==> src/rtl/ddr_app_pkg.sv <==
// Shared types for the DDR app-interface read/write arbiter.
// Latency: n/a (types and constants only).
// Backpressure: n/a.
package ddr_app_pkg;

    typedef enum logic [1:0] {
        IDLE = 2'd0,
        RD   = 2'd1,
        WR   = 2'd2,
        TURN = 2'd3
    } arb_state_t;

    localparam logic [2:0] CMD_WR = 3'b000;
    localparam logic [2:0] CMD_RD = 3'b001;

endpackage

==> src/rtl/ddr_wdf_beat_ctrl.sv <==
// Write-data beat engine: tracks beats owed to the controller and streams them from the wdata FWFT head.
// Latency: combinational from FIFO head to app_wdf_*; credit/beat counters update on the next edge.
// Backpressure: a beat is held on app_wdf_* until app_wdf_rdy; no beat is offered while nothing is owed.
module ddr_wdf_beat_ctrl
    import ddr_app_pkg::*;
#(
    parameter int DATA_W     = 256,
    parameter int BEATS      = 2,
    parameter int CREDIT_MAX = 8,
    localparam int CW        = $clog2(CREDIT_MAX + 1)
) (
    input  logic              clk,
    input  logic              rst,
    input  logic              issue,
    input  logic [DATA_W-1:0] wdata_fifo_dout,
    input  logic              wdata_fifo_empty,
    input  logic              app_wdf_rdy,
    output logic              wdata_fifo_rd_en,
    output logic              app_wdf_wren,
    output logic              app_wdf_end,
    output logic [DATA_W-1:0] app_wdf_data,
    output logic [CW-1:0]     credit,
    output logic [CW-1:0]     credit_nxt
);

    localparam int BCW = (BEATS > 1) ? $clog2(BEATS) : 1;
    localparam logic [BCW-1:0] BEAT_LAST = BCW'(BEATS - 1);

    logic [BCW-1:0] beat_cnt;
    logic           beat;

    assign app_wdf_wren     = (credit != '0) && !wdata_fifo_empty;
    assign app_wdf_data     = wdata_fifo_dout;
    assign beat             = app_wdf_wren && app_wdf_rdy;
    assign wdata_fifo_rd_en = beat;
    assign app_wdf_end      = app_wdf_wren && (beat_cnt == BEAT_LAST);

    // Beats owed after this cycle: a new command adds a burst, an accepted beat retires one.
    always_comb begin
        credit_nxt = credit;
        if (issue) begin
            credit_nxt = credit_nxt + CW'(BEATS);
        end
        if (beat) begin
            credit_nxt = credit_nxt - CW'(1);
        end
    end

    // Credit and position-in-burst registers; reset abandons any partial burst.
    always_ff @(posedge clk or posedge rst) begin
        if (rst) begin
            credit   <= '0;
            beat_cnt <= '0;
        end else begin
            credit <= credit_nxt;
            if (beat) begin
                beat_cnt <= (beat_cnt == BEAT_LAST) ? '0 : beat_cnt + 1'b1;
            end
        end
    end

endmodule

==> src/rtl/ddr_app_rw_arb.sv <==
// Read/write arbiter between user FWFT FIFOs and a MIG-style app interface, with hysteresis and grant limit.
// Latency: one cycle IDLE->RD/WR, TURN_CYC dead cycles on a direction change, then one command per cycle.
// Backpressure: command held stable until app_rdy; reads stall on rdata_fifo_afull; writes stall on credit.
module ddr_app_rw_arb
    import ddr_app_pkg::*;
#(
    parameter int DATA_W     = 256,
    parameter int ADDR_W     = 29,
    parameter int BEATS      = 2,
    parameter int DEPTH_W    = 9,
    parameter int SWH        = 384,
    parameter int SWL        = 128,
    parameter int TURN_CYC   = 3,
    parameter int MAX_GRANT  = 64,
    parameter int CREDIT_MAX = 8
) (
    input  logic                clk,
    input  logic                rst,
    input  logic [ADDR_W-1:0]   raddr_fifo_dout,
    input  logic                raddr_fifo_empty,
    output logic                raddr_fifo_rd_en,
    input  logic                rdata_fifo_afull,
    output logic [DATA_W-1:0]   rdata_fifo_din,
    output logic                rdata_fifo_wr_en,
    input  logic [ADDR_W-1:0]   waddr_fifo_dout,
    input  logic                waddr_fifo_empty,
    output logic                waddr_fifo_rd_en,
    input  logic [DATA_W-1:0]   wdata_fifo_dout,
    input  logic                wdata_fifo_empty,
    output logic                wdata_fifo_rd_en,
    input  logic [DEPTH_W-1:0]  wdata_fifo_rdepth,
    input  logic                app_rdy,
    input  logic                app_wdf_rdy,
    input  logic                app_rd_data_valid,
    input  logic [DATA_W-1:0]   app_rd_data,
    output logic                app_en,
    output logic [2:0]          app_cmd,
    output logic [ADDR_W-1:0]   app_addr,
    output logic                app_wdf_wren,
    output logic                app_wdf_end,
    output logic [DATA_W-1:0]   app_wdf_data,
    output logic [DATA_W/8-1:0] app_wdf_mask
);

    localparam int CREDIT_W = $clog2(CREDIT_MAX + 1);
    localparam int GW       = $clog2(MAX_GRANT + 1);
    localparam int TW       = 4;

    localparam logic [DEPTH_W-1:0]  D_BEATS    = DEPTH_W'(BEATS);
    localparam logic [DEPTH_W-1:0]  D_SWH      = DEPTH_W'(SWH);
    localparam logic [DEPTH_W-1:0]  D_SWL      = DEPTH_W'(SWL);
    localparam logic [CREDIT_W-1:0] CREDIT_LIM = CREDIT_W'(CREDIT_MAX - BEATS);
    localparam logic [GW-1:0]       G_MAX      = GW'(MAX_GRANT);
    localparam logic [TW-1:0]       T_LAST     = TW'(TURN_CYC - 1);

    arb_state_t          state, state_nxt;
    arb_state_t          dir_tgt, dir_tgt_nxt;
    logic [GW-1:0]       grant_cnt;
    logic [TW-1:0]       turn_cnt;
    logic [CREDIT_W-1:0] credit, credit_nxt;

    logic wr_ok, rd_pend, grant_full, rd_stop, wr_stop, hold;

    // A write is worth issuing only when a full burst of data is already buffered.
    assign wr_ok      = !waddr_fifo_empty && (wdata_fifo_rdepth >= D_BEATS);
    assign rd_pend    = !raddr_fifo_empty;
    assign grant_full = (grant_cnt == G_MAX);
    // Once the grant is used up and the other side waits, stop issuing so the switch can happen.
    assign rd_stop    = wr_ok && grant_full;
    assign wr_stop    = rd_pend && ((wdata_fifo_rdepth <= D_SWL) || grant_full);
    assign hold       = app_en && !app_rdy;

    assign rdata_fifo_din   = app_rd_data;
    assign rdata_fifo_wr_en = app_rd_data_valid;
    assign app_wdf_mask     = '0;

    // Next-state and command-path decode; a command awaiting app_rdy pins the state.
    always_comb begin
        state_nxt        = state;
        dir_tgt_nxt      = dir_tgt;
        app_en           = 1'b0;
        app_cmd          = CMD_WR;
        app_addr         = '0;
        raddr_fifo_rd_en = 1'b0;
        waddr_fifo_rd_en = 1'b0;
        case (state)
            IDLE: begin
                if (wr_ok) begin
                    state_nxt = WR;
                end else if (rd_pend) begin
                    state_nxt = RD;
                end
            end
            RD: begin
                app_en           = rd_pend && !rdata_fifo_afull && !rd_stop;
                app_cmd          = CMD_RD;
                app_addr         = raddr_fifo_dout;
                raddr_fifo_rd_en = app_en && app_rdy;
                if (!hold) begin
                    if (!rd_pend && waddr_fifo_empty) begin
                        state_nxt = IDLE;
                    end else if (wr_ok && ((wdata_fifo_rdepth >= D_SWH) || !rd_pend || grant_full)) begin
                        state_nxt   = TURN;
                        dir_tgt_nxt = WR;
                    end
                end
            end
            WR: begin
                app_en           = wr_ok && (credit <= CREDIT_LIM) && !wr_stop;
                app_cmd          = CMD_WR;
                app_addr         = waddr_fifo_dout;
                waddr_fifo_rd_en = app_en && app_rdy;
                if (!hold) begin
                    if (!rd_pend && waddr_fifo_empty) begin
                        state_nxt = IDLE;
                    end else if ((credit_nxt == '0) && rd_pend &&
                                 ((wdata_fifo_rdepth <= D_SWL) || waddr_fifo_empty || grant_full)) begin
                        state_nxt   = TURN;
                        dir_tgt_nxt = RD;
                    end
                end
            end
            TURN: begin
                if (turn_cnt == T_LAST) begin
                    state_nxt = dir_tgt;
                end
            end
            default: state_nxt = IDLE;
        endcase
    end

    // State, turnaround timer and per-direction grant counter.
    always_ff @(posedge clk or posedge rst) begin
        if (rst) begin
            state     <= IDLE;
            dir_tgt   <= RD;
            grant_cnt <= '0;
            turn_cnt  <= '0;
        end else begin
            state   <= state_nxt;
            dir_tgt <= dir_tgt_nxt;
            if (state_nxt != state) begin
                grant_cnt <= '0;
            end else if (app_en && app_rdy && !grant_full) begin
                grant_cnt <= grant_cnt + 1'b1;
            end
            if (state != TURN) begin
                turn_cnt <= '0;
            end else begin
                turn_cnt <= turn_cnt + 1'b1;
            end
        end
    end

    ddr_wdf_beat_ctrl #(
        .DATA_W     (DATA_W),
        .BEATS      (BEATS),
        .CREDIT_MAX (CREDIT_MAX)
    ) u_wdf (
        .clk              (clk),
        .rst              (rst),
        .issue            (waddr_fifo_rd_en),
        .wdata_fifo_dout  (wdata_fifo_dout),
        .wdata_fifo_empty (wdata_fifo_empty),
        .app_wdf_rdy      (app_wdf_rdy),
        .wdata_fifo_rd_en (wdata_fifo_rd_en),
        .app_wdf_wren     (app_wdf_wren),
        .app_wdf_end      (app_wdf_end),
        .app_wdf_data     (app_wdf_data),
        .credit           (credit),
        .credit_nxt       (credit_nxt)
    );

endmodule

==> config.mk <==
export PLATFORM = ihp-sg13g2
export DESIGN_NAME = ddr_app_rw_arb
export DESIGN_NICKNAME = d
export VERILOG_FILES = /design/src/rtl/ddr_app_pkg.sv /design/src/rtl/ddr_wdf_beat_ctrl.sv /design/src/rtl/ddr_app_rw_arb.sv
export SDC_FILE = /design/constraint.sdc
export NUM_CORES = 1
export LEC_CHECK = 0
export BUFFER_PORTS_ARGS = -buffer_cell sg13g2_buf_2
export CAP_MARGIN = 5
export CORE_AREA = 25 25 379 382
export DETAILED_ROUTE_END_ITERATION = 6
export DIE_AREA = 0 0 404 407
export MAX_ROUTING_LAYER = Metal4
export PLACE_DENSITY = 0.37
export SLEW_MARGIN = 5
export SYNTH_ARGS = -nofsm -noshare
export SYNTH_HDL_FRONTEND = slang
export SYNTH_SLANG_ARGS = --single-unit
==> constraint.sdc <==
create_clock -name clk -period 1.3 [get_ports clk]
set_input_delay 0 -clock clk [delete_from_list [all_inputs] [get_ports clk]]
set_output_delay 0 -clock clk [all_outputs]
set_load 0.005 [all_outputs]
### Yosys cells after proc, flatten, opt, wreduce, memory -nomap -nowiden

Index checks and enable logic that the tools add are counted.

| storage, ports and cells | value |
|---|---|
| word-level logic and storage cells | 94 |
| register bits | 20 |

| cells by class | value |
|---|---|
| mux-type cells | 28 |
| reductions and logical operators | 38 |
| order comparisons | 4 |
| add/subtract/negate cells | 5 |
| eq/ne operators | 13 |

Operator list:

| cell | number |
|---|---|
| 29-bit case mux with 2 select lines | 1 |
| 2-bit 2-to-1 mux | 15 |
| 1-bit logical AND | 19 |
| 7-bit 2-to-1 mux | 2 |
| 2-bit inequality test (second input constant) | 7 |
| 4-bit 2-to-1 mux | 3 |
| 9-bit by 2-bit >= comparator with 1-bit output (second input constant) | 1 |
| 9-bit >= comparator (second input constant) | 1 |
| 9-bit by 8-bit less-or-equal comparator with 1-bit output (second input constant) | 1 |
| 1-bit logical NOT | 8 |
| 2-bit case mux with 4 select lines | 1 |
| 7-bit by 1-bit adder with 7-bit output (second input constant) | 1 |
| 7-bit == test (second input constant) | 1 |
| 7-bit AND reduction | 1 |
| 1-bit logical OR | 5 |
| 4-bit by 1-bit adder with 4-bit output (second input constant) | 1 |
| 4-bit by 2-bit adder with 4-bit output (second input constant) | 1 |
| 2-bit == test (second input constant) | 2 |
| 4-bit by 2-bit == test with 1-bit output (second input constant) | 1 |
| 4-bit by 3-bit less-or-equal comparator with 1-bit output (second input constant) | 1 |
| 4-bit logical NOT | 1 |
| 1-bit 2-to-1 mux | 4 |
| 2-bit case mux with 2 select lines | 1 |
| 2-bit nonzero test | 2 |
| 7 further kinds | 7 |

### Logic depth before layout (Yosys ltp)

Gate-level depths: netlist (run 1).

| depth | value |
|---|---|
| depth in word-level cells | 19 |
| gate-level depth with buffers | 10 |
| depth with buffers taken out | 7 |

### Modules after synthesis

From an unflattened synthesis (run 1), not the netlist that was laid out.

| second synthesis, totals | value |
|---|---|
| cell total of the unflattened synthesis | 770 |
| area total of the unflattened synthesis | 6846.4 um2 |

By module, submodules not included:

| module | times used | cells an instance | sequential area each (um2) | area an instance (um2) |
|---|---|---|---|---|
| ddr_app_rw_arb | 1 | 482 | 734.8 | 4471.4 |
| ddr_wdf_beat_ctrl | 1 | 288 | 244.9 | 2375.0 |

### Least setup slack after synthesis (run 1)

Ideal clock, no wire load.

| path | value |
|---|---|
| kind | register to register |
| start | reg grant_cnt[4] |
| end | reg grant_cnt[3] |
| period minus slack after synthesis | 1291 ps |
| setup time | 119 ps |
| buffers on the path | 2 |
| arrival time | 1172 ps |
| stages on the path, launching flop included | 10 |
| required time | 1181 ps |
| slack | 9 ps |
| path through | dfrbpq_1 > nor3_2 > nand4_1 > a21oi_1 > o21ai_1 > buf_4 > a21o_2 > nand3_1 > buf_4 > nor2_2 |

RTL lines:

| what | RTL line | source |
|---|---|---|
| start, declared | ddr_app_rw_arb.sv:58 | `logic [GW-1:0] grant_cnt;` |
| start signal, assigned | ddr_app_rw_arb.sv:145 | `grant_cnt <= grant_cnt + 1'b1;` |
| 7-bit == test (*) | ddr_app_rw_arb.sv:67 | `assign grant_full = (grant_cnt == G_MAX);` |
| 1-bit logical OR | ddr_app_rw_arb.sv:70 | `assign wr_stop = rd_pend && ((wdata_fifo_rdepth <= D_SWL) \|\| grant_full);` |
| 1-bit logical AND | ddr_app_rw_arb.sv:70 |  |
| 1-bit logical NOT | ddr_app_rw_arb.sv:109 | `app_en = wr_ok && (credit <= CREDIT_LIM) && !wr_stop;` |
| 1-bit logical AND | ddr_app_rw_arb.sv:109 |  |
| 1-bit case mux with 2 select lines (*) | ddr_app_rw_arb.sv:86 | `case (state)` |
| net app_en | ddr_app_rw_arb.sv:36 | `output logic app_en,` |
| 1-bit logical AND | ddr_app_rw_arb.sv:71 | `assign hold = app_en && !app_rdy;` |
| 2-bit 2-to-1 mux, on equally long branches | ddr_app_rw_arb.sv:113, ddr_app_rw_arb.sv:99 |  |
| 2-bit case mux with 4 select lines | ddr_app_rw_arb.sv:86 |  |
| 2-bit inequality test | ddr_app_rw_arb.sv:142 | `if (state_nxt != state) begin` |
| 7-bit 2-to-1 mux / 2-bit nonzero test (equally long branches) | - |  |

Mark *: on every way through the listed nets, which the timed path passes. The rest lies on a longest branch.
A chain may end at the register's enable or synchronous reset.

### Worst setup path in the final report (run 1)

| path | value |
|---|---|
| start | reg state[0] |
| end | reg grant_cnt[0] |

| on the way | value |
|---|---|
| longest elaborated chain between the ends | 14 |

RTL lines:

| what | RTL line | source |
|---|---|---|
| start, declared | ddr_app_rw_arb.sv:56 | `arb_state_t state, state_nxt;` |
| start signal, assigned | ddr_app_rw_arb.sv:140 | `state <= state_nxt;` |
| 2-bit == test | ddr_app_rw_arb.sv:86 |  |
| 1-bit 2-to-1 mux | ddr_app_rw_arb.sv:86 |  |
| 4-bit 2-to-1 mux | ddr_wdf_beat_ctrl.sv:41 | `if (issue) begin` |
| 4-bit by 1-bit subtractor with 4-bit output | ddr_wdf_beat_ctrl.sv:45 | `credit_nxt = credit_nxt - CW'(1);` |
| 4-bit 2-to-1 mux | ddr_wdf_beat_ctrl.sv:44 | `if (beat) begin` |
| 4-bit logical NOT | ddr_app_rw_arb.sv:116 | `end else if ((credit_nxt == '0) && rd_pend &&` |
| 1-bit logical AND (2 in series) | ddr_app_rw_arb.sv:116 |  |
| 2-bit 2-to-1 mux | ddr_app_rw_arb.sv:116 |  |
| 2-bit 2-to-1 mux | ddr_app_rw_arb.sv:114 | `if (!rd_pend && waddr_fifo_empty) begin` |
| 2-bit 2-to-1 mux | ddr_app_rw_arb.sv:113 | `if (!hold) begin` |
| 2-bit case mux with 4 select lines | ddr_app_rw_arb.sv:86 |  |
| 2-bit inequality test | ddr_app_rw_arb.sv:142 |  |
| 7-bit 2-to-1 mux / 2-bit nonzero test (equally long branches) | - |  |

Parallel ways exist; a longest one is shown, timed or not.

==> impl_metrics.yaml, run 1 <==
routing:
  wl_final_um: 108000
  dr.pass1.iters: 4
  routed-wl-metal4_um: 5210
  dr_total_vias: 2776
  routedWlPerCell_um: 282
  dr.first_iter.drc_count: 155
  routed_antenna_nets: 0
  metal2_wl_um: 52400
  detailroute.wirelength.metal3_um: 50800
  drt-vias-per-instance: 7.23
  detail_route.drc_violations: 0
clock_tree:
  insertion_delay_ps: 140
  clock_sinks: 20
  numCtsBuffers: 5
  clock_path_buffers: 2
  clock-root-buffer: "sg13g2_buf_16"
  clk_pin_slew_ps: 20
  ctsHtreeMaxLevel: 2
  clock_tree_from_tritoncts: "built"
  cts_hold_buf: 0
synth:
  synth_seq_cells: 20
  post_synthesis_cell_type_count: 34
  post_synth_mux_area_share_pct: 0.270
  synth.yosys.warnings: 1
  synth_top_area_share_pct: 59.8
  synth_flop_cell: "sg13g2_dfrbpq_1"
  synthesis.area_per_instance_sq_um: 8.90
  post_synth_xor_area_fraction_pct: 2.38
  netlist_instances: 755
  synth_largest_area_cell: "sg13g2_buf_1"
  synth-compound-area-share_pct: 8.55
  yosys-top-cells-area: "sg13g2_buf_1 60%, sg13g2_dfrbpq_1 15%, sg13g2_a22oi_1 4.7%"
  synth_seq_area_share_pct: 14.6
  synth_area_sq_um: 6720
  synth-simple-area-share_pct: 10.3
  combinational_family_with_the_most_area_after_synthesis: "buffers and inverters"
floorplanning:
  tap_cells: 0
  ioPinCount: 1171
  die_width_um: 404
  die_area_sq_um: 164000
  initial_core_util_pct: 5.35
  core_area_sq_um: 126000
  floorplan.die.height_um: 407
  floorplan.rows: 94
sta:
  rsz_0062_raised_after_global_routing: "true"
  timing.hold.ws_ps: 0.00419
  setup_viol: 0
  finalCritPeriodShare_pct: 99.3
  report.final.slew_viol_count: 0
  tightestPinTransition_ps: 260
  finalClockSkew_ps: 2.10
  max_fanout_violation_count: 0
  worst_slew_margin_rel_pct: 89.6
  hold_violations: 0
  max_freq_mhz: 774
  fin_ws_ps: 8.81
  min_period_ps: 1290
place:
  port_buffers: 110
  routabilityCongestion: 1.17
  place_ws_ps: -0.598
  dp.final_hpwl_um: 106000
pwr:
  power_density_nw_per_um2: 786
  power_leakage_nw: 7550
  total_power_w: 0.00352
  vdd_ir_drop_max_uv: 4650
final_layout:
  most_common_cell_after_layout_fill_and_taps_aside: "sg13g2_buf_2"
  layout-drive-gt1-share_pct: 38.0
  finalNetCount: 974
  antenna_cells: 0
  fill_cell_total_of_the_finished_layout: 9836
  syn_to_final_growth_pct: -33.3
  most_used_cells_in_the_layout_excluding_fill_and_tap_cells: "115 x sg13g2_buf_2, 40 x sg13g2_inv_1, 34 x sg13g2_tielo, 29 x sg13g2_a22oi_1, 29 x sg13g2_buf_1"
critical_path:
  worstSetupPathType: "reg -> reg"
  cp_data_arrival_time_ps: 1310
  crit_required_ps: 1320
  crit_path_max_fanout: 7
  cp_cell_sequence: "nand2b_2 -> nor3_2 -> nand3_1 -> nor3_2 -> or3_1 -> nand3_1 -> buf_8 -> a21oi_2"
  cp-start-kind: "flop"
  crit_path_max_incr_delay_ps: 230
  endpoint_kind_of_the_worst_setup_timing_path: "flop"
  worst_path_max_delay_cell: "sg13g2_nor3_2"
worst_hold_path:
  hold_class: "in -> out"
global_routing:
  grt_pass1_vias: 2956
  grt-ovfl-total: 0
  grt_max_degree: 9
  initial_antenna_violation_count: 0
  grt_pass1_wl_um: 116000
  grt_usage_pct: 11.2
outcome:
  status: "completed"
run:
  maxCapViolCount: 0
==> worst paths after layout <==
| kind | to | from | cells past startpoint | slack, ps |
|---|---|---|---|---|
| max in group asynchronous | grant_cnt[2] | rst | 3 | 720 |
| worst max register to register | grant_cnt[0] | state[0] | 8 | 9 |
| worst min-delay path | app_wdf_data[122] | wdata_fifo_dout[122] | 0 | 0.004 |
| min in group asynchronous | u_wdf.beat_cnt | rst | 2 | 290 |
| worst max-delay path | grant_cnt[0] | state[0] | 8 | 9 |
| worst min register to register | u_wdf.beat_cnt | u_wdf.beat_cnt | 1 | 270 |
==> flip-flops by register name, summed over array words and instances, names as in the netlist <==
signal,cells
grant_cnt,7
turn_cnt,4
u_wdf.credit,4
dir_tgt,2
state,2
u_wdf.beat_cnt,1
==> synthesized netlist by cell type (3+ instances only) <==
cell type,n
sg13g2_buf_1,553
sg13g2_inv_1,40
sg13g2_a22oi_1,29
sg13g2_dfrbpq_1,20
sg13g2_a21oi_1,13
sg13g2_nor2_1,13
sg13g2_nand2_1,11
sg13g2_nand3_1,8
sg13g2_o21ai_1,8
sg13g2_xor2_1,8
sg13g2_nor3_1,7
sg13g2_nor2_2,6
sg13g2_nand2b_1,5
sg13g2_nand4_1,4
sg13g2_and2_1,3
sg13g2_xnor2_1,3
==> what timing repair did <==
item,CTS,global route
setup buffers,0,3
gates cloned,0,0
endpoints found under the setup margin,6,13
pin swaps,2,14
gates resized for setup,2,13
==> per-layer routing <==
| layer | track usage (%) | share of wire (%) |
|---|---|---|
| Metal2 | 17.7 | 48 |
| Metal3 | 13.8 | 47 |
| Metal4 | 1.70 | 4.8 |
| Metal5 | - | 0 |
==> power breakdown <==
part | internal (W) | total, W | switching [W]
logic | 0.000730 | 0.00159 | 0.000864
registers | 0.00106 | 0.00116 | 0.0000988
clock network | 0.000559 | 0.000765 | 0.000198
total | 0.00235 | 0.00352 | 0.00116
==> critical path: cells and delay by family, from the launching register on <==
family / cells / cell delay (ps)
compound gates: 1 / 50
buf+inv: 1 / 120
flops: 1 / 170
simple gates: 6 / 820
==> layout make-up <==
class / instances / area (sq um) / area share (%)
Multi-Input combinational cell: 138 / 1490 / 33.3
Timing Repair Buffer: 147 / 1320 / 29.4
Sequential cell: 20 / 983 / 22.0
Tie cell: 34 / 247 / 5.51
Clock buffer: 5 / 227 / 5.06
Inverter: 40 / 218 / 4.86
==> metrics by stage <==
stage | cell area [sq um] | utilization, % | cells | setup TNS [ps]
after floorplan | 6960 | - | 788 | 0
after global placement | 4160 | 3.32 | 376 | -12.8
after detailed placement | 4160 | 3.32 | 376 | -0.598
after CTS | 4390 | 3.50 | 381 | 0
after global routing | 4480 | 3.57 | 384 | -415
final | 4480 | 3.57 | 384 | 0
==> cells by family after synthesis <==
family	count (synthesis)
buffers and inverters	596
multiplexers	1
other	1
AND/OR/NAND/NOR	71
flip-flops	20
XOR/XNOR	11
AO/OA/AOI/OAI	55
(Power assumes the default switching activity.)
==> run 2: changes to the inputs <==
CORE_AREA = 30 30 374 377   (was 25 25 379 382)
PLACE_DENSITY = not set   (was 0.37)
==> run 2 against run 1 <==
Sequential share of layout area decreased by 0.29 points. Register-to-register slack improved by 30 ps. Sequential power about the same. Critical path depth increased by 1. Via count increased by 2.2%. Flip-flop and latch count unchanged. Global-route usage increased by 1.5 points. Clock skew about the same. Setup slack improved by 33 ps. Total power decreased by 0.21%. Combinational power about the same.
==> impl_metrics.yaml, run 2 (synthesized netlist as in run 1, its figures left out) <==
critical_path:
  worst_r2r_src: "grant_cnt[1]"
  ff2ff_setup_slack_ps: 40
  endpoint_kind_of_the_worst_setup_timing_path: "flop"
  endpoint: "grant_cnt[0]"
  cp-start-kind: "flop"
  timing.critical_path.from: "grant_cnt[1]"
  count_of_cells_along_the_worst_register_to_register_path: 9
  crit_path_max_fanout: 8
  cp_data_arrival_time_ps: 1270
  crit-reg2reg-capture: "grant_cnt[0]"
  crit_required_ps: 1320
  worstSetupPathType: "reg -> reg"
sta:
  tightestPinTransition_ps: 306
  finalCritPeriodShare_pct: 96.8
  hold_violations: 0
  finalClockSkew_ps: 1.81
  fin_ws_ps: 41.9
  worst_slew_margin_rel_pct: 87.8
  max_fanout_violation_count: 0
  max_freq_mhz: 795
  report.final.slew_viol_count: 0
  min_period_ps: 1260
  setup_viol: 0
floorplanning:
  floorplan.die.height_um: 407
  die_width_um: 404
  die_area_sq_um: 164000
  tap_cells: 0
  floorplan.rows: 91
  core_area_sq_um: 118000
  ioPinCount: 1171
  initial_core_util_pct: 5.68
worst_hold_path:
  hold_class: "in -> out"
global_routing:
  grt_usage_pct: 12.8
  grt_max_degree: 9
  initial_antenna_violation_count: 6
  grt-ovfl-total: 0
  grt_pass1_vias: 2945
  grt_pass1_wl_um: 130000
routing:
  dr_total_vias: 2837
  wl_final_um: 123000
  routed_antenna_nets: 0
  detail_route.drc_violations: 0
  detailroute.wirelength.metal3_um: 60400
  dr.pass1.iters: 4
  dr.first_iter.drc_count: 245
  metal2_wl_um: 57400
  routedWlPerCell_um: 311
  drt-vias-per-instance: 7.20
  routed-wl-metal4_um: 4820
final_layout:
  fill_cell_total_of_the_finished_layout: 9225
  layout-drive-gt1-share_pct: 36.5
  largest_register: "grant_cnt"
  most_common_cell_after_layout_fill_and_taps_aside: "sg13g2_buf_2"
  final_cell_count_no_fill: 394
  largest_registers: "grant_cnt: 7 flops, turn_cnt: 4 flops, u_wdf.credit: 4 flops"
  multi_input_area_sq_um: 1480
  register_area_sq_um: 980
  largest_register_ffs: 7
  syn_to_final_growth_pct: -32.7
  finalNetCount: 976
  most_used_cells_in_the_layout_excluding_fill_and_tap_cells: "114 x sg13g2_buf_2, 40 x sg13g2_inv_1, 34 x sg13g2_tielo, 31 x sg13g2_buf_1, 29 x sg13g2_a22oi_1"
place:
  place_ws_ps: 27.9
  dp.final_hpwl_um: 121000
  port_buffers: 110
  routabilityCongestion: 1.03
  dp_cells: 375
clock_tree:
  insertion_delay_ps: 140
  clock_path_buffers: 2
  ctsHtreeMaxLevel: 2
  clock_tree_from_tritoncts: "built"
  clock-root-buffer: "sg13g2_buf_16"
  clk_pin_slew_ps: 20
  clock_sinks: 20
  numCtsBuffers: 5
run:
  maxCapViolCount: 0
pwr:
  power_density_nw_per_um2: 776
  vdd_ir_drop_max_uv: 5090
  power_leakage_nw: 7090
outcome:
  status: "completed"
==> run 2: how the worst min path moves through the flow <==
stage                          start                   to  slack, ps  cells past startpoint
finish              app_rd_data[102]  rdata_fifo_din[102]      0.004                      0
global route        app_rd_data[188]  rdata_fifo_din[188]       0.04                      0
CTS                 app_rd_data[153]  rdata_fifo_din[153]       0.02                      0
detailed placement  app_rd_data[153]  rdata_fifo_din[153]       0.02                      0
global placement    app_rd_data[153]  rdata_fifo_din[153]       0.02                      0
floorplan           wdata_fifo_empty         app_wdf_wren         40                      1
==> run 2: per-layer routing <==
metal / GRT usage, % / part of all wire (%)
Metal5: - / 0
Metal4: 1.39 / 3.9
Metal3: 16.5 / 49
Metal2: 19.5 / 47
==> run 2: final cells by class <==
class                           count  share of cell area [%]
Clock buffer                        5                    5.01
Antenna cell                        8                   0.963
Timing Repair Buffer              149                    29.3
Inverter                           40                    4.81
Tie cell                           34                    5.46
Multi-Input combinational cell    138                    32.8
Sequential cell                    20                    21.7
==> run 2: power by group <==
group / internal, W / switching (W)
clock network: 0.000559 / 0.000219
registers: 0.00106 / 0.0000912
logic: 0.000726 / 0.000851
==> run 2: worst max-delay path: stages (launching register included) <==
cell and delay, ps:
sg13g2_dfrbpq_1 190, sg13g2_nor2_1 70, sg13g2_nand4_1 150, sg13g2_buf_4 120, sg13g2_a21oi_1 110, sg13g2_o21ai_1 120, sg13g2_buf_4 120, sg13g2_buf_1 80
sg13g2_a21o_1 120, sg13g2_a21oi_2 60
==> run 2: stage by stage <==
stage	TNS (ps)	cell area (sq um)	total power (W)	util, %	hold slack (ps)
6_report	0	4520	0.00351	3.83	0.00419
2_1_floorplan	0	6960	0.00231	-	35.2
3_5_place_dp	0	4160	0.00269	3.52	0.0202
5_1_grt	-113	4510	0.00374	3.82	0.0360
3_3_place_gp	0	4160	0.00268	3.52	0.0202
4_1_cts	0	4390	0.00349	3.71	0.0202
==> run 2: what timing repair did <==
action                                  4_1_cts  5_1_grt
endpoints found under the setup margin        0       22
hold buffers                                  0        0
gates resized for setup                       0        7
hold endpoints to repair                      0        0
setup buffers                                 0        6
==> run 3: changes to the inputs <==
REMOVE_ABC_BUFFERS = 1   (was not set)
==> run 3 against run 2 <==
First-iteration DRC count increased by 120%. Setup slack better by 1.7 ps. Sequential share of layout area decreased by 0.43 points. Largest power group unchanged. Final cell count is 2.3% higher. Global-route usage rose by 17 points. Final area is 2.0% higher. Via count grew 32%. Utilization is 0.077 points higher. Total power increased by 4.6%.
==> impl_metrics.yaml, run 3 (synthesized netlist as in run 1, its figures left out) <==
sta:
  timing.hold.ws_ps: 2.39
  report.final.slew_viol_count: 0
  rsz_0062_raised_after_global_routing: "true"
  finalCritPeriodShare_pct: 96.6
  totalNegativeSetupSlack_ps: 0
  max_freq_mhz: 796
  min_period_ps: 1260
  max_fanout_violation_count: 0
  setup_viol: 0
  worst_slew_margin_rel_pct: 87.8
  finalClockSkew_ps: 4.76
  hold_violations: 0
  tightestPinTransition_ps: 305
floorplanning:
  die_width_um: 404
  tap_cells: 0
  initial_core_util_pct: 5.68
  floorplan.rows: 91
  core_area_sq_um: 118000
  floorplan.die.height_um: 407
  ioPinCount: 1171
  die_area_sq_um: 164000
final_layout:
  syn_to_final_growth_pct: -31.3
  layout-drive-gt1-share_pct: 37.8
  most_used_cells_in_the_layout_excluding_fill_and_tap_cells: "113 x sg13g2_buf_2, 40 x sg13g2_inv_1, 34 x sg13g2_tielo, 29 x sg13g2_a22oi_1, 22 x sg13g2_buf_1"
  largest_register_ffs: 7
  largest_register: "grant_cnt"
  most_common_cell_after_layout_fill_and_taps_aside: "sg13g2_buf_2"
  largest_registers: "grant_cnt: 7 flops, turn_cnt: 4 flops, u_wdf.credit: 4 flops"
  finalNetCount: 971
worst_hold_path:
  timing.hold.worst.start: "wdata_fifo_dout[83]"
  hold_class: "in -> out"
run:
  maxCapViolCount: 0
clock_tree:
  clock-root-buffer: "sg13g2_buf_16"
  clk_pin_slew_ps: 20
  insertion_delay_ps: 140
  clock_sinks: 20
  numCtsBuffers: 5
  clock_tree_from_tritoncts: "built"
  clock_path_buffers: 2
  ctsHtreeMaxLevel: 2
outcome:
  status: "completed"
place:
  routabilityCongestion: 1.58
  port_buffers: 110
  dp.final_hpwl_um: 273000
global_routing:
  grt_pass1_vias: 3376
  grt-ovfl-total: 0
  grt_pass1_wl_um: 289000
  grt_usage_pct: 29.5
  initial_antenna_violation_count: 18
  grt_max_degree: 9
routing:
  dr.first_iter.drc_count: 533
  detail_route.drc_violations: 0
  dr_total_vias: 3737
  routedWlPerCell_um: 688
  routed-wl-metal4_um: 17200
  wl_final_um: 277000
  dr.pass1.iters: 4
  detailroute.wirelength.metal3_um: 115000
  drt-vias-per-instance: 9.27
  routed_antenna_nets: 0
  metal2_wl_um: 145000
critical_path:
  cp_cell_sequence: "buf_2 -> nand2b_1 -> nor3_1 -> o21ai_1 -> o21ai_1 -> buf_1 -> buf_1 -> nand4_1 -> xnor2_1 -> nor2_2"
  timing.critical_path.from: "state[0]"
  worst_path_max_delay_cell: "sg13g2_dfrbpq_1"
  cp_data_arrival_time_ps: 1270
  endpoint_kind_of_the_worst_setup_timing_path: "flop"
  crit_path_max_fanout: 6
  crit_required_ps: 1310
  cp-start-kind: "flop"
  worst_r2r_src: "state[0]"
  crit_path_max_incr_delay_ps: 180
  worstSetupPathType: "reg -> reg"
pwr:
  power_density_nw_per_um2: 796
  total_power_w: 0.00367
  power_leakage_nw: 7080
  vdd_ir_drop_max_uv: 5640
[run 3: cell count changes in the layout (fill, tap and decap cells not counted)]
cell,before,now
sg13g2_buf_2,114,113
sg13g2_nand2b_1,4,5
sg13g2_antennanp,8,22
sg13g2_buf_1,31,22
sg13g2_buf_4,3,5
sg13g2_nand2b_2,2,1
sg13g2_buf_8,1,4
sg13g2_nor4_2,3,2
sg13g2_a21oi_1,12,11
sg13g2_a21oi_2,2,3
sg13g2_nor4_1,1,2
[run 3: critical path, delay by kind of cell (launching register included)]
family	cells	cell delay, ps
AO/OA/AOI/OAI	2	150
XOR/XNOR	1	140
buffers and inverters	3	300
flip-flops	1	180
AND/OR/NAND/NOR	4	370
[run 3: area by class of cell]
type | count | area, sq um
diodes | 22 | 120
clock buffers | 5 | 227
flip-flops and latches | 20 | 980
fillers | 9230 | 114000
repair buffers | 144 | 1350
inverters | 40 | 218
tie cells | 34 | 247
multi-input cells | 138 | 1470
[run 3: timing repair]
item                                    in CTS  in global routing
resized for setup                            0                  7
setup buffers                                1                  1
hold buffers                                 0                  0
endpoints found under the hold margin        0                  0
endpoints found under the setup margin       7                 34
pin swaps                                    1                  7
[run 3: per-layer routing]
layer,vias to the layer above,part of all wire (%),GRT usage (%)
Metal4,0,6.2,2.04
Metal2,2448,52,54.2
Metal3,226,42,31.7
Metal1,1063,-,-
Metal5,-,0,-
[run 3: worst paths after layout]
kind | to | slack [ps] | cells after the start
setup / recovery | grant_cnt[3] | 40 | 10
min in group asynchronous | u_wdf.beat_cnt | 330 | 2
setup reg to reg | grant_cnt[3] | 40 | 10
max in group asynchronous | u_wdf.credit[3] | 750 | 3
hold reg to reg | u_wdf.beat_cnt | 280 | 1
hold / removal | app_wdf_data[83] | 2 | 0
[run 3: through the flow]
stage	util (%)	setup slack (ps)	area, sq um	cells
6_report	3.90	43.6	4610	403
5_1_grt	3.90	-57.7	4610	403
4_1_cts	3.76	4.06	4450	380
3_5_place_dp	3.56	-93.8	4210	374
3_3_place_gp	3.56	-54.4	4210	374
2_1_floorplan	-	-326	2890	232
[run 3: power breakdown]
part           internal (W)  total, W  switching (W)
logic              0.000799   0.00175       0.000956
clock network      0.000560  0.000788       0.000221
registers           0.00106   0.00113      0.0000743
total               0.00242   0.00367        0.00125
